File: src/rtl/xl_vcbuf_pkg.sv
// rtl/xl_vcbuf_pkg.sv - shared types, FSM encoding and sizing helper for the VC shared buffer
// Purpose: common typedefs sized for the default buffer geometry (4 VCs, 16 slots),
//          the INIT/WORK FSM encoding, the NULL pointer constant and the shared-pool
//          size calculation. No ports.
package xl_vcbuf_pkg;

  localparam int unsigned PKG_VCN   = 4;
  localparam int unsigned PKG_DEPTH = 16;
  localparam int unsigned VC_W      = $clog2(PKG_VCN);
  localparam int unsigned IDX_W     = $clog2(PKG_DEPTH);
  localparam int unsigned CNT_W     = $clog2(PKG_DEPTH + 1);

  typedef logic [VC_W-1:0]  vc_t;
  typedef logic [IDX_W-1:0] idx_t;
  typedef logic [CNT_W-1:0] cnt_t;

  // Slot pointer; valid=0 means "no slot" (end of list / empty VC).
  typedef struct packed {
    logic valid;
    idx_t idx;
  } ptr_t;

  typedef enum logic {
    INIT = 1'b0,
    WORK = 1'b1
  } state_e;

  localparam ptr_t NULL_PTR = '{valid: 1'b0, idx: '0};

  // Slots left over for the shared pool once every VC's reservation is taken out.
  function automatic int unsigned shared_slots(int unsigned depth, int unsigned vcn,
                                               int unsigned rsv);
    return depth - vcn * rsv;
  endfunction

endpackage

File: src/rtl/xl_free_list.sv
// rtl/xl_free_list.sv - circular FIFO of free slot indices
// Purpose: holds the indices of unused buffer slots. Push and pop may happen in the
//          same cycle; popping an empty list is never requested by the owner.
// Ports:
//   clk, rstn          clock, async active-low reset
//   push, push_idx     return a slot index to the list
//   pop                consume the index presented on pop_idx
//   pop_idx            oldest free index (valid while empty_n=1)
//   empty_n            list holds at least one index
module xl_free_list
  import xl_vcbuf_pkg::*;
#(
  parameter int unsigned DEPTH = PKG_DEPTH
) (
  input  logic clk,
  input  logic rstn,
  input  logic push,
  input  idx_t push_idx,
  input  logic pop,
  output idx_t pop_idx,
  output logic empty_n
);

  idx_t slot_q [DEPTH];
  idx_t rd_q;
  idx_t wr_q;
  cnt_t count_q;

  assign pop_idx = slot_q[rd_q];
  assign empty_n = (count_q != '0);

  // DEPTH is a power of two, so pointer wrap is the natural overflow of idx_t.
  always_ff @(posedge clk or negedge rstn) begin
    if (!rstn) begin
      rd_q    <= '0;
      wr_q    <= '0;
      count_q <= '0;
    end else begin
      if (push) wr_q <= wr_q + idx_t'(1);
      if (pop)  rd_q <= rd_q + idx_t'(1);
      case ({push, pop})
        2'b10:   count_q <= count_q + cnt_t'(1);
        2'b01:   count_q <= count_q - cnt_t'(1);
        default: count_q <= count_q;
      endcase
    end
  end

  always_ff @(posedge clk) begin
    if (push) slot_q[wr_q] <= push_idx;
  end

endmodule

File: src/rtl/xl_vc_shared_buffer.sv
// rtl/xl_vc_shared_buffer.sv - shared-memory linked-list multi-VC FIFO buffer
// Purpose: one slot array shared by VCN virtual channels, each VC a linked list of
//          slots. Each VC is guaranteed RSV slots; the rest form a shared pool.
//          Read data is first-word-fall-through for r_vc.
// Optional feature macro: XLVCB_HWM_EN adds per-VC high-water marks (hwm, hwm_clr).
// Ports:
//   clk, rstn        clock, async active-low reset
//   we, w_vc, d      write strobe, target VC, data
//   wr_rdy           per-VC write admission
//   re, r_vc         pop strobe, VC to read
//   q                head data of r_vc (0 when r_vc is empty)
//   empty_n          per-VC non-empty
//   cnt              per-VC occupancy, packed, VC0 at LSB
//   wr_drop          registered pulse after a write to a non-ready VC
//   hwm_clr, hwm     (XLVCB_HWM_EN) clear strobe and per-VC peak occupancy
module xl_vc_shared_buffer
  import xl_vcbuf_pkg::*;
#(
  parameter int unsigned VCN   = PKG_VCN,
  parameter int unsigned D     = 32,
  parameter int unsigned DEPTH = PKG_DEPTH,
  parameter int unsigned RSV   = 2
) (
  input  logic                 clk,
  input  logic                 rstn,
  input  logic                 we,
  input  vc_t                  w_vc,
  input  logic [D-1:0]         d,
  output logic [VCN-1:0]       wr_rdy,
  input  logic                 re,
  input  vc_t                  r_vc,
  output logic [D-1:0]         q,
  output logic [VCN-1:0]       empty_n,
  output logic [VCN*CNT_W-1:0] cnt,
  output logic                 wr_drop
`ifdef XLVCB_HWM_EN
  ,
  input  logic                 hwm_clr,
  output logic [VCN*CNT_W-1:0] hwm
`endif
);

  if (VCN * RSV >= DEPTH) begin : g_rsv_check
    $fatal(1, "xl_vc_shared_buffer: VCN*RSV must be less than DEPTH");
  end
  if (VCN != PKG_VCN || DEPTH != PKG_DEPTH) begin : g_pkg_check
    $fatal(1, "xl_vc_shared_buffer: VCN/DEPTH must match xl_vcbuf_pkg sizing");
  end

  localparam cnt_t SHARED   = cnt_t'(shared_slots(DEPTH, VCN, RSV));
  localparam cnt_t RSV_C    = cnt_t'(RSV);
  localparam cnt_t ONE      = cnt_t'(1);
  localparam idx_t LAST_IDX = idx_t'(DEPTH - 1);

  state_e       state_q;
  idx_t         init_idx_q;
  logic [D-1:0] mem_data_q [DEPTH];
  ptr_t         mem_next_q [DEPTH];
  ptr_t         head_q [VCN];
  ptr_t         tail_q [VCN];
  cnt_t         cnt_q  [VCN];
  cnt_t         cnt_d  [VCN];
  cnt_t         shared_used_q;
  cnt_t         shared_used_d;
  logic         wr_drop_q;

  logic fl_push;
  logic fl_pop;
  logic fl_empty_n;
  idx_t fl_push_idx;
  idx_t fl_pop_idx;

  logic work;
  logic wr_ok;
  logic rd_ok;
  logic same_vc;
  ptr_t new_ptr;

  assign work    = (state_q == WORK);
  assign wr_ok   = we & wr_rdy[w_vc];
  assign rd_ok   = work & re & empty_n[r_vc];
  assign same_vc = (w_vc == r_vc);
  assign new_ptr = '{valid: 1'b1, idx: fl_pop_idx};
  assign wr_drop = wr_drop_q;
  assign q       = head_q[r_vc].valid ? mem_data_q[head_q[r_vc].idx] : '0;

  always_comb begin
    for (int v = 0; v < VCN; v++) begin
      wr_rdy[v]             = work & fl_empty_n & ((cnt_q[v] < RSV_C) | (shared_used_q < SHARED));
      empty_n[v]            = (cnt_q[v] != '0);
      cnt[v*CNT_W +: CNT_W] = cnt_q[v];
      cnt_d[v]              = cnt_q[v] + cnt_t'(wr_ok && (w_vc == vc_t'(v)))
                                       - cnt_t'(rd_ok && (r_vc == vc_t'(v)));
    end
  end

  // Only occupancy above a VC's reservation draws on the shared pool. A same-VC
  // write+read leaves that VC's count unchanged, so the pool is untouched.
  always_comb begin
    shared_used_d = shared_used_q;
    if (!(wr_ok && rd_ok && same_vc)) begin
      if (wr_ok && (cnt_q[w_vc] >= RSV_C)) shared_used_d = shared_used_d + ONE;
      if (rd_ok && (cnt_q[r_vc] > RSV_C))  shared_used_d = shared_used_d - ONE;
    end
  end

  // During INIT the free list is seeded with every slot index, one per cycle.
  assign fl_push     = !work | rd_ok;
  assign fl_push_idx = work ? head_q[r_vc].idx : init_idx_q;
  assign fl_pop      = wr_ok;

  xl_free_list #(.DEPTH(DEPTH)) u_free_list (
    .clk      (clk),
    .rstn     (rstn),
    .push     (fl_push),
    .push_idx (fl_push_idx),
    .pop      (fl_pop),
    .pop_idx  (fl_pop_idx),
    .empty_n  (fl_empty_n)
  );

  always_ff @(posedge clk or negedge rstn) begin
    if (!rstn) begin
      state_q       <= INIT;
      init_idx_q    <= '0;
      shared_used_q <= '0;
      wr_drop_q     <= 1'b0;
      for (int v = 0; v < VCN; v++) begin
        head_q[v] <= NULL_PTR;
        tail_q[v] <= NULL_PTR;
        cnt_q[v]  <= '0;
      end
    end else begin
      wr_drop_q     <= work & we & ~wr_rdy[w_vc];
      shared_used_q <= shared_used_d;
      for (int v = 0; v < VCN; v++) cnt_q[v] <= cnt_d[v];
      if (state_q == INIT) begin
        init_idx_q <= init_idx_q + idx_t'(1);
        if (init_idx_q == LAST_IDX) state_q <= WORK;
      end
      if (rd_ok) begin
        head_q[r_vc] <= mem_next_q[head_q[r_vc].idx];
        if (cnt_q[r_vc] == ONE) tail_q[r_vc] <= NULL_PTR;
      end
      // Write updates come last so they win over a same-VC read of a single entry.
      if (wr_ok) begin
        tail_q[w_vc] <= new_ptr;
        if (cnt_q[w_vc] == '0 || (rd_ok && same_vc && cnt_q[w_vc] == ONE))
          head_q[w_vc] <= new_ptr;
      end
    end
  end

  // Slot storage is not reset: a slot is only read after being written.
  always_ff @(posedge clk) begin
    if (wr_ok) begin
      mem_data_q[fl_pop_idx] <= d;
      mem_next_q[fl_pop_idx] <= NULL_PTR;
      if (tail_q[w_vc].valid) mem_next_q[tail_q[w_vc].idx] <= new_ptr;
    end
  end

`ifdef XLVCB_HWM_EN
  cnt_t hwm_q [VCN];

  always_ff @(posedge clk or negedge rstn) begin
    if (!rstn) begin
      for (int v = 0; v < VCN; v++) hwm_q[v] <= '0;
    end else begin
      for (int v = 0; v < VCN; v++) begin
        if (hwm_clr)                  hwm_q[v] <= '0;
        else if (cnt_d[v] > hwm_q[v]) hwm_q[v] <= cnt_d[v];
      end
    end
  end

  always_comb begin
    for (int v = 0; v < VCN; v++) hwm[v*CNT_W +: CNT_W] = hwm_q[v];
  end
`endif

endmodule

File: config.mk
export PLATFORM = asap7
export DESIGN_NAME = xl_vc_shared_buffer
export DESIGN_NICKNAME = d
export VERILOG_FILES = /design/src/rtl/xl_vcbuf_pkg.sv /design/src/rtl/xl_free_list.sv /design/src/rtl/xl_vc_shared_buffer.sv
export SDC_FILE = /design/constraint.sdc
export NUM_CORES = 1
export LEC_CHECK = 0
export BUFFER_PORTS_ARGS = -buffer_cell BUFx4_ASAP7_75t_R
export CAP_MARGIN = 5
export CELL_PAD_IN_SITES_DETAIL_PLACEMENT = 0
export CELL_PAD_IN_SITES_GLOBAL_PLACEMENT = 2
export CORE_MARGIN = 3
export CORE_UTILIZATION = 36
export CORNER = TC
export CTS_CLUSTER_DIAMETER = 8
export DETAILED_ROUTE_END_ITERATION = 12
export GPL_TIMING_DRIVEN = 1
export PLACE_DENSITY_LB_ADDON = 0.1
export SLEW_MARGIN = 25
export SYNTH_ARGS = -nofsm -noshare
export SYNTH_HDL_FRONTEND = slang
export SYNTH_SLANG_ARGS = --single-unit
File: constraint.sdc
# times in ps, capacitances in fF
create_clock -name clk -period 1150 [get_ports clk]
set_clock_uncertainty 10 [all_clocks]
set_input_delay 57.5 -clock clk [delete_from_list [all_inputs] [get_ports clk]]
set_output_delay 57.5 -clock clk [all_outputs]
set_load 5 [all_outputs]
==> results of run 1 <==
==> cell families after synthesis <==
group | after synthesis | synth area share, %
compound gates | 1349 | 25.2
xor+xnor | 44 | 1.23
fa+ha+maj | 5 | 0.178
buf+inv | 1085 | 11.1
flops | 740 | 39.0
other cells | 1 | 0.00765
simple gates | 1452 | 23.2
==> routing by layer <==
metal | share of wire, % | global-route usage (%) | up-vias | wire length, um
M5 | 1.8 | 1.31 | 0 | 319
M6 | 0 | 0 | 0 | 0
M7 | 0 | 0 | - | 0
M4 | 6.8 | 2.24 | 187 | 1230
M3 | 49 | 20.3 | 2015 | 8850
M2 | 42 | 23.3 | 25400 | 7580
M1 | - | - | 15900 | -
==> layout make-up <==
class,instances,area [um2]
Clock inverter,45,9.43
Clock buffer,102,29.0
Timing Repair Buffer,199,21.3
Sequential cell,740,223
Tie cell,84,3.67
Tap cell,366,10.7
Fill cell,7689,960
Multi-Input combinational cell,2850,285
Inverter,609,26.7
==> per-stage QoR <==
step	setup WS [ps]	hold WS [ps]	util, %
floorplan	653	26.3	-
detailed placement	393	41.1	36.1
CTS	389	0.916	38.7
finish	393	14.8	38.8
global placement	398	40.6	36.1
global route	369	2.08	38.8
==> power groups by stage <==
stage          sequential [uW]  combinational (uW)  clock (uW)
6_report                  1500                1870         958
5_1_grt                   1520                1950         994
4_1_cts                   1500                1850         966
3_3_place_gp              1530                1840           0
3_5_place_dp              1530                1840           0
2_1_floorplan             1480                1620           0
==> how the worst max path moves through the flow <==
stage | from | to | slack [ps]
2_1_floorplan | cnt[11]$_DFF_PN0_ | cnt[19]$_DFF_PN0_ | 653
3_3_place_gp | u_free_list.rd_q[0]$_DFFE_PN0P_ | mem_next_q[9][3]$_DFFE_PP_ | 398
3_5_place_dp | u_free_list.rd_q[0]$_DFFE_PN0P_ | mem_next_q[9][3]$_DFFE_PP_ | 393
4_1_cts | u_free_list.rd_q[0]$_DFFE_PN0P_ | mem_next_q[9][3]$_DFFE_PP_ | 389
5_1_grt | u_free_list.rd_q[1]$_DFFE_PN0P_ | mem_next_q[9][3]$_DFFE_PP_ | 369
6_report | u_free_list.rd_q[1]$_DFFE_PN0P_ | mem_next_q[9][3]$_DFFE_PP_ | 393
==> cells in the mapped netlist, drive strengths merged, types with 56 or more instances <==
cell type	instances	area, um2
AND2	59	5.22
AND3	324	28.3
AND4	90	9.20
AO21	267	23.4
AOI21	56	6.53
BUF	476	36.9
DFFASRHQN	84	31.8
DFFHQN	656	191
INV	609	26.7
NAND2	126	11.1
NOR2	98	8.81
OA21	670	68.4
OA211	192	22.4
OR3	498	43.6
OR4	211	21.5
==> critical path, stage by stage, from the launching register on <==
cell	delay [ps]
DFFASRHQNx1	145
INVx2	65
OA211x2	61
OR3x1	35
NAND3x1	33
AO211x2	88
BUFx6f	54
OR3x1	93
BUFx3	63
AO22x1	35
==> sequential cells by signal, summed over array words and instances (netlist names) <==
name	flops
wr_drop	1
state_q	1
cnt	20
u_free_list.slot_q	64
mem_data_q	512
mem_next_q	80
tail_q	20
u_free_list.wr_q	4
head_q	20
u_free_list.count_q	5
u_free_list.rd_q	4
init_idx_q	4
shared_used_q	5
==> layout by cell type (no fill, tap or decap), types with 14 or more instances in the layout <==
cell,instances
AO22x1,16
BUFx4,100
DFFHQNx1,656
OAI21x1,32
AND5x1,14
INVx1,605
OR2x2,20
AND4x1,89
BUFx16f,74
AOI21x1,56
OR3x1,498
BUFx2,41
DFFASRHQNx1,84
AND3x1,324
BUFx3,35
NOR2x1,94
TIEHIx1,84
OA211x2,192
AO22x2,14
OR4x1,211
AO21x1,263
AO32x1,48
AND2x2,58
NAND2x1,125
OA21x2,670
XNOR2x2,41
==> timing repair <==
action	4_1_cts	5_1_grt
hold endpoints to repair	389	0
endpoints found under the setup margin	0	0
hold buffers	38	0
==> out/qor.yml, run 1 <==
clocking:
  clk_pin_slew_worst_paths_ps: 15
  cts_tree: "built"
  cts_buffers: 79
  cts_num_sinks: 740
  cts_buffer_depth: 3
  htreeDepth: 3
  cts_resized: 0
  clockRootBuffer: "BUFx8"
  insertion_delay_ps: 107
  post-cts-setup-buffers: 0
route:
  wl_um: 18000
  drtAntennaViolNets: 0
  viasPerCell: 8.72
  drc_errors: 0
  drtIter0Drc: 822
  dr.pass1.iters: 5
  vias: 43500
  wl_per_cell_um: 3.60
hold_path:
  min_to: "mem_data_q[5][22]$_DFFE_PP_"
  hold_depth: 4
  hp-class: "in2reg"
  min_from: "d[22]"
floorplan:
  die-area_mm2: 0.00210
  start_util_pct: 36.5
  num_rows: 146
  coreArea_mm2: 0.00157
  die-height_um: 45.9
  dieWidth_um: 45.9
  io_pins: 101
layout:
  num_antenna_cells: 0
  area_delta_synth_final_pct: 6.51
  drive_above_1_share_pct: 29.8
  instances_no_fill: 4995
  nets: 4608
  final_cell_area_um2: 609
placement:
  portBuffers: 100
  place_congestion: 0.556
  dp_cells: 4801
  place_area_um2: 566
  place_hpwl_um: 9610
pwr:
  cellPowerDensity_mw_per_mm2: 7100
  peakVddDrop_uv: 2460
  seqPwrFrac_pct: 34.7
  comb_power_share_pct: 43.2
  p_leak_uw: 0.566
  power_switching_share_pct: 37.7
  p_switching_uw: 1630
  finalPower_uw: 4330
  p_int_uw: 2690
  clkPwrFrac_pct: 22.1
grt:
  grt_max_degree: 133
  grt_use_total_pct: 9.78
  grt_pass1_vias: 37600
  grt_pass1_wl_um: 25200
  gr-total-overflow: 0
logic_synthesis:
  yosysSeqAreaShare_pct: 39.0
  async_flop_share_pct: 11.4
  yosysWarnings: 1
  netlist_area_um2: 572
  synth-seq-cells: 740
  netlist_instances: 4676
  synth-main-ff-cell: "DFFHQNx1"
  avgSynthCellArea_um2: 0.122
  ys_types: 47
critical_path:
  cp.required_ps: 1230
  r2r-end: "mem_next_q[9][3]$_DFFE_PP_"
  rr_startpoint: "u_free_list.rd_q[1]$_DFFE_PN0P_"
  cp.arrival_ps: 837
  start_kind: "flip-flop"
  r2r_setup_slack_ps: 393
  path_class: "reg2reg"
  r2r_cells: 9
  path_max_fanout: 72
  cp-end-kind: "flip-flop"
sta:
  finalCriticalPeriod_ps: 757
  fmax_mhz: 1320
  setup_violations: 0
  maxSlewHeadroom_pct: -14.4
  tns_ps: 0
  hold_viol_final: 0
  period_share_pct: 65.9
  slew_viol_final: 40
  rsz0062_at_grt: "no"
  worstMarginPinSlew_ps: 366
outcome:
  status: "finished with violations"
  violations: "slew limit"
flow_run:
  drv_cap: 0
Power figures use the tool's default switching activity.
==> inputs of run 2 (changes only) <==
==> constraint.sdc (replaced) <==
# times in ps, capacitances in fF
create_clock -name clk -period 610 [get_ports clk]
set_clock_uncertainty 10 [all_clocks]
set_input_delay 30.5 -clock clk [delete_from_list [all_inputs] [get_ports clk]]
set_output_delay 30.5 -clock clk [all_outputs]
set_load 5 [all_outputs]
==> out/qor.yml, run 2 (same netlist as run 1, synthesis figures left out) <==
sta:
  setup_violations: 0  # unchanged
  fmax_mhz: 1710
  slew_viol_final: 0  # was 40
  rsz0062_at_grt: "no"  # unchanged
  maxSlewHeadroom_pct: 20.5  # was -14.4%
  worstMarginPinSlew_ps: 254  # was 366 ps
  whs_ps: 13.1  # was 14.8 ps
  hold_viol_final: 0  # unchanged
  tns_ps: 0  # unchanged
  period_share_pct: 95.8
  finalCriticalPeriod_ps: 584
pwr:
  p_leak_uw: 0.582  # was 0.566 uW
  cellPowerDensity_mw_per_mm2: 13300  # was 7100 mW/mm2
  peakVddDrop_uv: 5020  # was 2460 uV
layout:
  instances_no_fill: 5119  # was 4995
  drive_above_1_share_pct: 31.6  # was 29.8%
  top_register: "mem_data_q"  # unchanged
  area_delta_synth_final_pct: 8.35  # was 6.51%
  top_regs: "mem_data_q: 512 flops, mem_next_q: 80 flops, u_free_list.slot_q: 64 flops"  # unchanged
  num_antenna_cells: 0  # unchanged
  final_cell_area_um2: 620  # was 609 um2
  nets: 4735  # was 4608
  largest_reg_flops: 512  # unchanged
  layout_common_cells: "670 x OA21x2, 656 x DFFHQNx1, 605 x INVx1, 498 x OR3x1, 324 x AND3x1"  # unchanged
  mostFrequentLayoutCell: "OA21x2"  # unchanged
  fill_cells: 7854  # was 7689
route:
  drtIter0Drc: 932  # was 822
  viasPerCell: 8.75  # was 8.72
  wl_um: 19000  # was 18000 um
  drt-m2-wl_um: 8150  # was 7580 um
  drtAntennaViolNets: 0  # unchanged
  vias: 44800  # was 43500
  dr.pass1.iters: 4  # was 5
  drc_errors: 0  # unchanged
  wl_m4_um: 1440  # was 1230 um
  wl_per_cell_um: 3.71  # was 3.60 um
  wl_m3_um: 9120  # was 8850 um
clocking:
  htreeDepth: 3  # unchanged
  cts_buffer_depth: 3  # unchanged
  clk_pin_slew_worst_paths_ps: 12  # was 15 ps
  cts_tree: "built"  # unchanged
  insertion_delay_ps: 109  # was 107 ps
  cts_num_sinks: 740  # unchanged
  clockRootBuffer: "BUFx8"  # unchanged
  cts_buffers: 79  # unchanged
critical_path:
  cp.required_ps: 570  # was 1230 ps
  critPathSlowestCell: "DFFASRHQNx1"  # unchanged
  cp_common_cell: "OR3x1"  # unchanged
  cpPeakStageDelay_ps: 62  # was 145 ps
  cp-end-kind: "primary output"  # was flip-flop
  start_kind: "flip-flop"  # unchanged
  crit_path_cell_trace: "AND2x2, AO211x2, BUFx4f, BUFx6f, AND3x1, OR3x1, OA211x2, OR3x1, AOI21x1, BUFx4"  # was INVx2, OA211x2, OR3x1, NAND3x1, AO211x2, BUFx6f, OR3x1, BUFx3, AO22x1
  path_class: "reg2out"  # was reg2reg
  cp.arrival_ps: 544  # was 837 ps
  path_max_fanout: 45  # was 72
outcome:
  status: "completed"  # was finished with violations
grt:
  grt_use_total_pct: 10.3  # was 9.78%
  gr-total-overflow: 0  # unchanged
  grt_pass1_vias: 38500  # was 37600
  grt_pass1_wl_um: 26300  # was 25200 um
  grt_max_degree: 90  # was 133
floorplan:
  coreArea_mm2: 0.00157  # unchanged
  dieWidth_um: 45.9  # unchanged
  die-height_um: 45.9  # unchanged
  die-area_mm2: 0.00210  # unchanged
  io_pins: 101  # unchanged
  num_rows: 146  # unchanged
  start_util_pct: 36.5  # unchanged
placement:
  portBuffers: 100  # unchanged
  place_hpwl_um: 10700  # was 9610 um
  place_area_um2: 575  # was 566 um2
  place_congestion: 0.573  # was 0.556
  dp_cells: 4892  # was 4801
flow_run:
  drv_cap: 0  # unchanged
hold_path:
  hp-class: "in2async"  # was in2reg
==> run 2: worst paths after layout <==
| kind | start | end | slack, ps | cells after the start |
|---|---|---|---|---|
| max in group asynchronous | rstn | u_free_list.rd_q[3]$_DFFE_PN0P_ | 506 | 6 |
| min in group clk | d[21] | mem_data_q[5][21]$_DFFE_PP_ | 14 | 5 |
| hold reg to reg | mem_data_q[0][27]$_DFFE_PP_ | mem_data_q[0][27]$_DFFE_PP_ | 40 | 1 |
| setup / recovery | head_q[6]$_DFF_PN0_ | q[22] | 26 | 10 |
| hold / removal | rstn | head_q[16]$_DFF_PN0_ | 13 | 6 |
| setup reg to reg | cnt[6]$_DFF_PN0_ | mem_data_q[12][10]$_DFFE_PP_ | 72 | 9 |
==> run 2: stage by stage <==
stage	utilization [%]	worst slack, ps	total power (uW)
floorplan	-	113	5840
global placement	36.7	73.5	6460
detailed placement	36.7	78.7	6450
CTS	39.5	1.25	8270
global route	39.5	6.45	8520
finish	39.5	25.7	8270
==> run 2: per-layer routing <==
layer	GRT usage (%)	vias to the layer above	part of all wire, %
M1	-	16200	-
M2	25.1	26100	43
M3	20.9	2254	48
M4	2.36	206	7.6
M5	1.34	0	1.4
M6	0	0	0
M7	0	-	0
==> run 2: critical path, delay by kind of cell (launching register included) <==
kind / cells / cell delay (ps)
compound gates: 3 / 97
buf+inv: 3 / 115
flops: 1 / 62
simple gates: 4 / 127
==> run 2: timing repair <==
item                                    CTS  global route
gates cloned                              0             1
hold buffers                             78             0
setup buffers                             1             3
endpoints found under the hold margin   605             0
gates resized for setup                   2             1
endpoints found under the setup margin   10            15
==> run 2: layout make-up <==
cell class | instances | area [um2] | area share, %
tap | 366 | 10.7 | 1.72
clock inverter | 43 | 8.49 | 1.37
tie | 84 | 3.67 | 0.593
timing repair buffer | 325 | 31.8 | 5.13
sequential | 740 | 223 | 36.0
multi-input combinational | 2851 | 286 | 46.1
inverter | 609 | 26.7 | 4.31
clock buffer | 101 | 29.8 | 4.81
==> run 2: power by group <==
group          total, uW  internal, uW  switching (uW)
combinational       3630          1610            2020
clock               1830          1090             740
sequential          2810          2460             356
==> inputs of run 3 (changes only) <==
--- a/config.mk
+++ b/config.mk
@@ -7,15 +7,12 @@
 export LEC_CHECK = 0
 export BUFFER_PORTS_ARGS = -buffer_cell BUFx4_ASAP7_75t_R
 export CAP_MARGIN = 5
-export CELL_PAD_IN_SITES_DETAIL_PLACEMENT = 0
-export CELL_PAD_IN_SITES_GLOBAL_PLACEMENT = 2
 export CORE_MARGIN = 3
 export CORE_UTILIZATION = 36
 export CORNER = TC
 export CTS_CLUSTER_DIAMETER = 8
 export DETAILED_ROUTE_END_ITERATION = 12
 export GPL_TIMING_DRIVEN = 1
-export PLACE_DENSITY_LB_ADDON = 0.1
 export SLEW_MARGIN = 25
 export SYNTH_ARGS = -nofsm -noshare
 export SYNTH_HDL_FRONTEND = slang
==> out/qor.yml, run 3 (same netlist as run 1, synthesis figures left out) <==
critical_path:
  critPathSlowestCell: "DFFASRHQNx1"  # unchanged
  cp.required_ps: 570  # about the same
  start_kind: "flip-flop"  # unchanged
  cp_top_family: "simple AND/OR/NAND/NOR gates"  # unchanged
  crit_path_cell_trace: "AND2x2, AO211x2, BUFx10, AND3x1, OR3x1, OA211x2, OR3x1, AOI21x1, BUFx4"  # was AND2x2, AO211x2, BUFx4f, BUFx6f, AND3x1, OR3x1, OA211x2, OR3x1, AOI21x1, BUFx4
  path_max_fanout: 158  # was 45
  cp-end-kind: "primary output"  # unchanged
  cpPeakStageDelay_ps: 62  # about the same
  cp_common_cell: "OR3x1"  # unchanged
  path_buf_inv: 2  # was 3
  cp.arrival_ps: 568  # was 544 ps
  path_class: "reg2out"  # unchanged
route:
  drtIter0Drc: 958  # was 932
  dr.pass1.iters: 5  # was 4
  viasPerCell: 8.89  # was 8.75
  wl_um: 16600  # was 19000 um
  vias: 44600  # was 44800
  drc_errors: 0  # unchanged
  drtAntennaViolNets: 0  # unchanged
  wl_per_cell_um: 3.31  # was 3.71 um
sta:
  worstMarginPinSlew_ps: 285  # was 254 ps
  maxSlewHeadroom_pct: 10.9  # was 20.5%
  whs_ps: 8.31  # was 13.1 ps
  hold_viol_final: 0  # unchanged
  period_share_pct: 99.7  # was 95.8%
  fmax_mhz: 1640  # was 1710 MHz
  finalCriticalPeriod_ps: 608  # was 584 ps
  slew_viol_final: 0  # unchanged
  setup_violations: 0  # unchanged
clocking:
  clk_pin_slew_worst_paths_ps: 18  # was 12 ps
  htreeDepth: 2  # was 3
  cts_num_sinks: 740  # unchanged
  cts_buffer_depth: 3  # unchanged
  cts_buffers: 47  # was 79
  insertion_delay_ps: 107  # was 109 ps
  cts_tree: "built"  # unchanged
  clockRootBuffer: "BUFx8"  # unchanged
floorplan:
  start_util_pct: 36.5  # unchanged
  die-height_um: 45.9  # unchanged
  die-area_mm2: 0.00210  # unchanged
  coreArea_mm2: 0.00157  # unchanged
  num_rows: 146  # unchanged
  dieWidth_um: 45.9  # unchanged
  io_pins: 101  # unchanged
layout:
  nets: 4662  # was 4735
  top_register: "mem_data_q"  # unchanged
  fill_cells: 7562  # was 7854
  layout_common_cells: "670 x OA21x2, 656 x DFFHQNx1, 605 x INVx1, 498 x OR3x1, 324 x AND3x1"  # unchanged
  num_antenna_cells: 0  # unchanged
  drive_above_1_share_pct: 30.2  # was 31.6%
  area_delta_synth_final_pct: 5.53  # was 8.35%
  mostFrequentLayoutCell: "OA21x2"  # unchanged
  fin_util_pct: 38.5  # was 39.5%
  largest_reg_flops: 512  # unchanged
  multi_input_area_um2: 285  # was 286 um2
  top_regs: "mem_data_q: 512 flops, mem_next_q: 80 flops, u_free_list.slot_q: 64 flops"  # unchanged
  seqCellArea_um2: 223  # unchanged
pwr:
  p_int_uw: 4700  # was 5150 uW
  peakVddDrop_uv: 8060  # was 5020 uV
  comb_power_share_pct: 47.1  # was 43.9%
  cellPowerDensity_mw_per_mm2: 12700  # was 13300 mW/mm2
  power_switching_share_pct: 38.5  # was 37.7%
  p_switching_uw: 2940  # was 3120 uW
  clkPwrFrac_pct: 16.3  # was 22.1%
  p_leak_uw: 0.559  # was 0.582 uW
  seqPwrFrac_pct: 36.6  # was 34.0%
grt:
  busiest_layer: "M2"  # unchanged
  grt_use_total_pct: 8.91  # was 10.3%
  use_m3_pct: 17.5  # was 20.9%
  m2_usage_pct: 22.3  # was 25.1%
  grt_max_degree: 159  # was 90
  grt_pass1_vias: 37700  # was 38500
  grt_pass1_wl_um: 23600  # was 26300 um
  gr-total-overflow: 0  # unchanged
  gr-usage-m4_pct: 2.31  # was 2.36%
placement:
  place_hpwl_um: 9070  # was 10700 um
  place_congestion: 0.565  # was 0.573
  portBuffers: 100  # unchanged
flow_run:
  drv_cap: 0  # unchanged
outcome:
  status: "completed"  # unchanged
hold_path:
  hp-class: "in2reg"  # was in2async
==> run 3: changes by cell type in the layout (fill, tap and decap cells not counted), sizes merged <==
cell | before | now
AO211 | 13 | 12
BUF | 426 | 345
INV | 635 | 625
CKINVDC | 17 | 12
==> run 3: path summary, 6_finish.rpt <==
path	from	slack [ps]	endpoint	depth (start not counted)
worst max-delay path	head_q[1]$_DFF_PN0_	2	q[17]	9
worst min-delay path	d[14]	8	mem_data_q[5][14]$_DFFE_PP_	5
worst max register to register	cnt[11]$_DFF_PN0_	52	mem_data_q[2][6]$_DFFE_PP_	8
worst min register to register	mem_data_q[8][27]$_DFFE_PP_	41	mem_data_q[8][27]$_DFFE_PP_	1
min in group asynchronous	rstn	9	cnt[2]$_DFF_PN0_	6
max in group asynchronous	rstn	525	tail_q[13]$_DFF_PN0_	6
==> run 3: through the flow <==
step	std cells	TNS [ps]	setup slack (ps)	cell area, um2	total power, uW
after floorplan	4759	0	113	576	5840
after global placement	4846	0	68.8	571	6340
after detailed placement	4846	0	73.1	571	6350
after CTS	5009	0	12.2	600	7570
after global routing	5022	-2.60	-1.41	604	7840
final	5022	0	1.95	604	7640
==> run 3: area by class of cell <==
| type | count | share of cell area, % |
|---|---|---|
| flip-flops and latches | 740 | 37.0 |
| repair buffers | 285 | 5.12 |
| clock inverters | 28 | 0.983 |
| inverters | 609 | 4.42 |
| well taps | 366 | 1.77 |
| tie cells | 84 | 0.609 |
| clock buffers | 60 | 2.87 |
| multi-input cells | 2850 | 47.3 |
==> run 3: tightest hold or removal path: stages <==
cell and delay, ps:
BUFx2 15, BUFx4 24, BUFx2 32, AND4x1 22
AO21x1 17
==> run 3: layer usage <==
metal,wire (um),vias to the layer above
M1,-,16000
M2,6540,25200
M3,7780,3306
M4,2040,177
M5,248,5
M6,3,0
M7,0,-
==> run 3: power by group through the flow <==
stage,logic (uW),clock network [uW],registers (uW)
2_1_floorplan,3050,0,2790
3_3_place_gp,3490,0,2850
3_5_place_dp,3500,0,2850
4_1_cts,3520,1250,2800
5_1_grt,3720,1300,2820
6_report,3600,1250,2800
==> run 3: repair_timing <==
action                                 in CTS  in global routing
hold buffers                               75                  0
setup buffers                               0                  3
endpoints found under the hold margin     613                  0
setup endpoints to repair                   0                 20
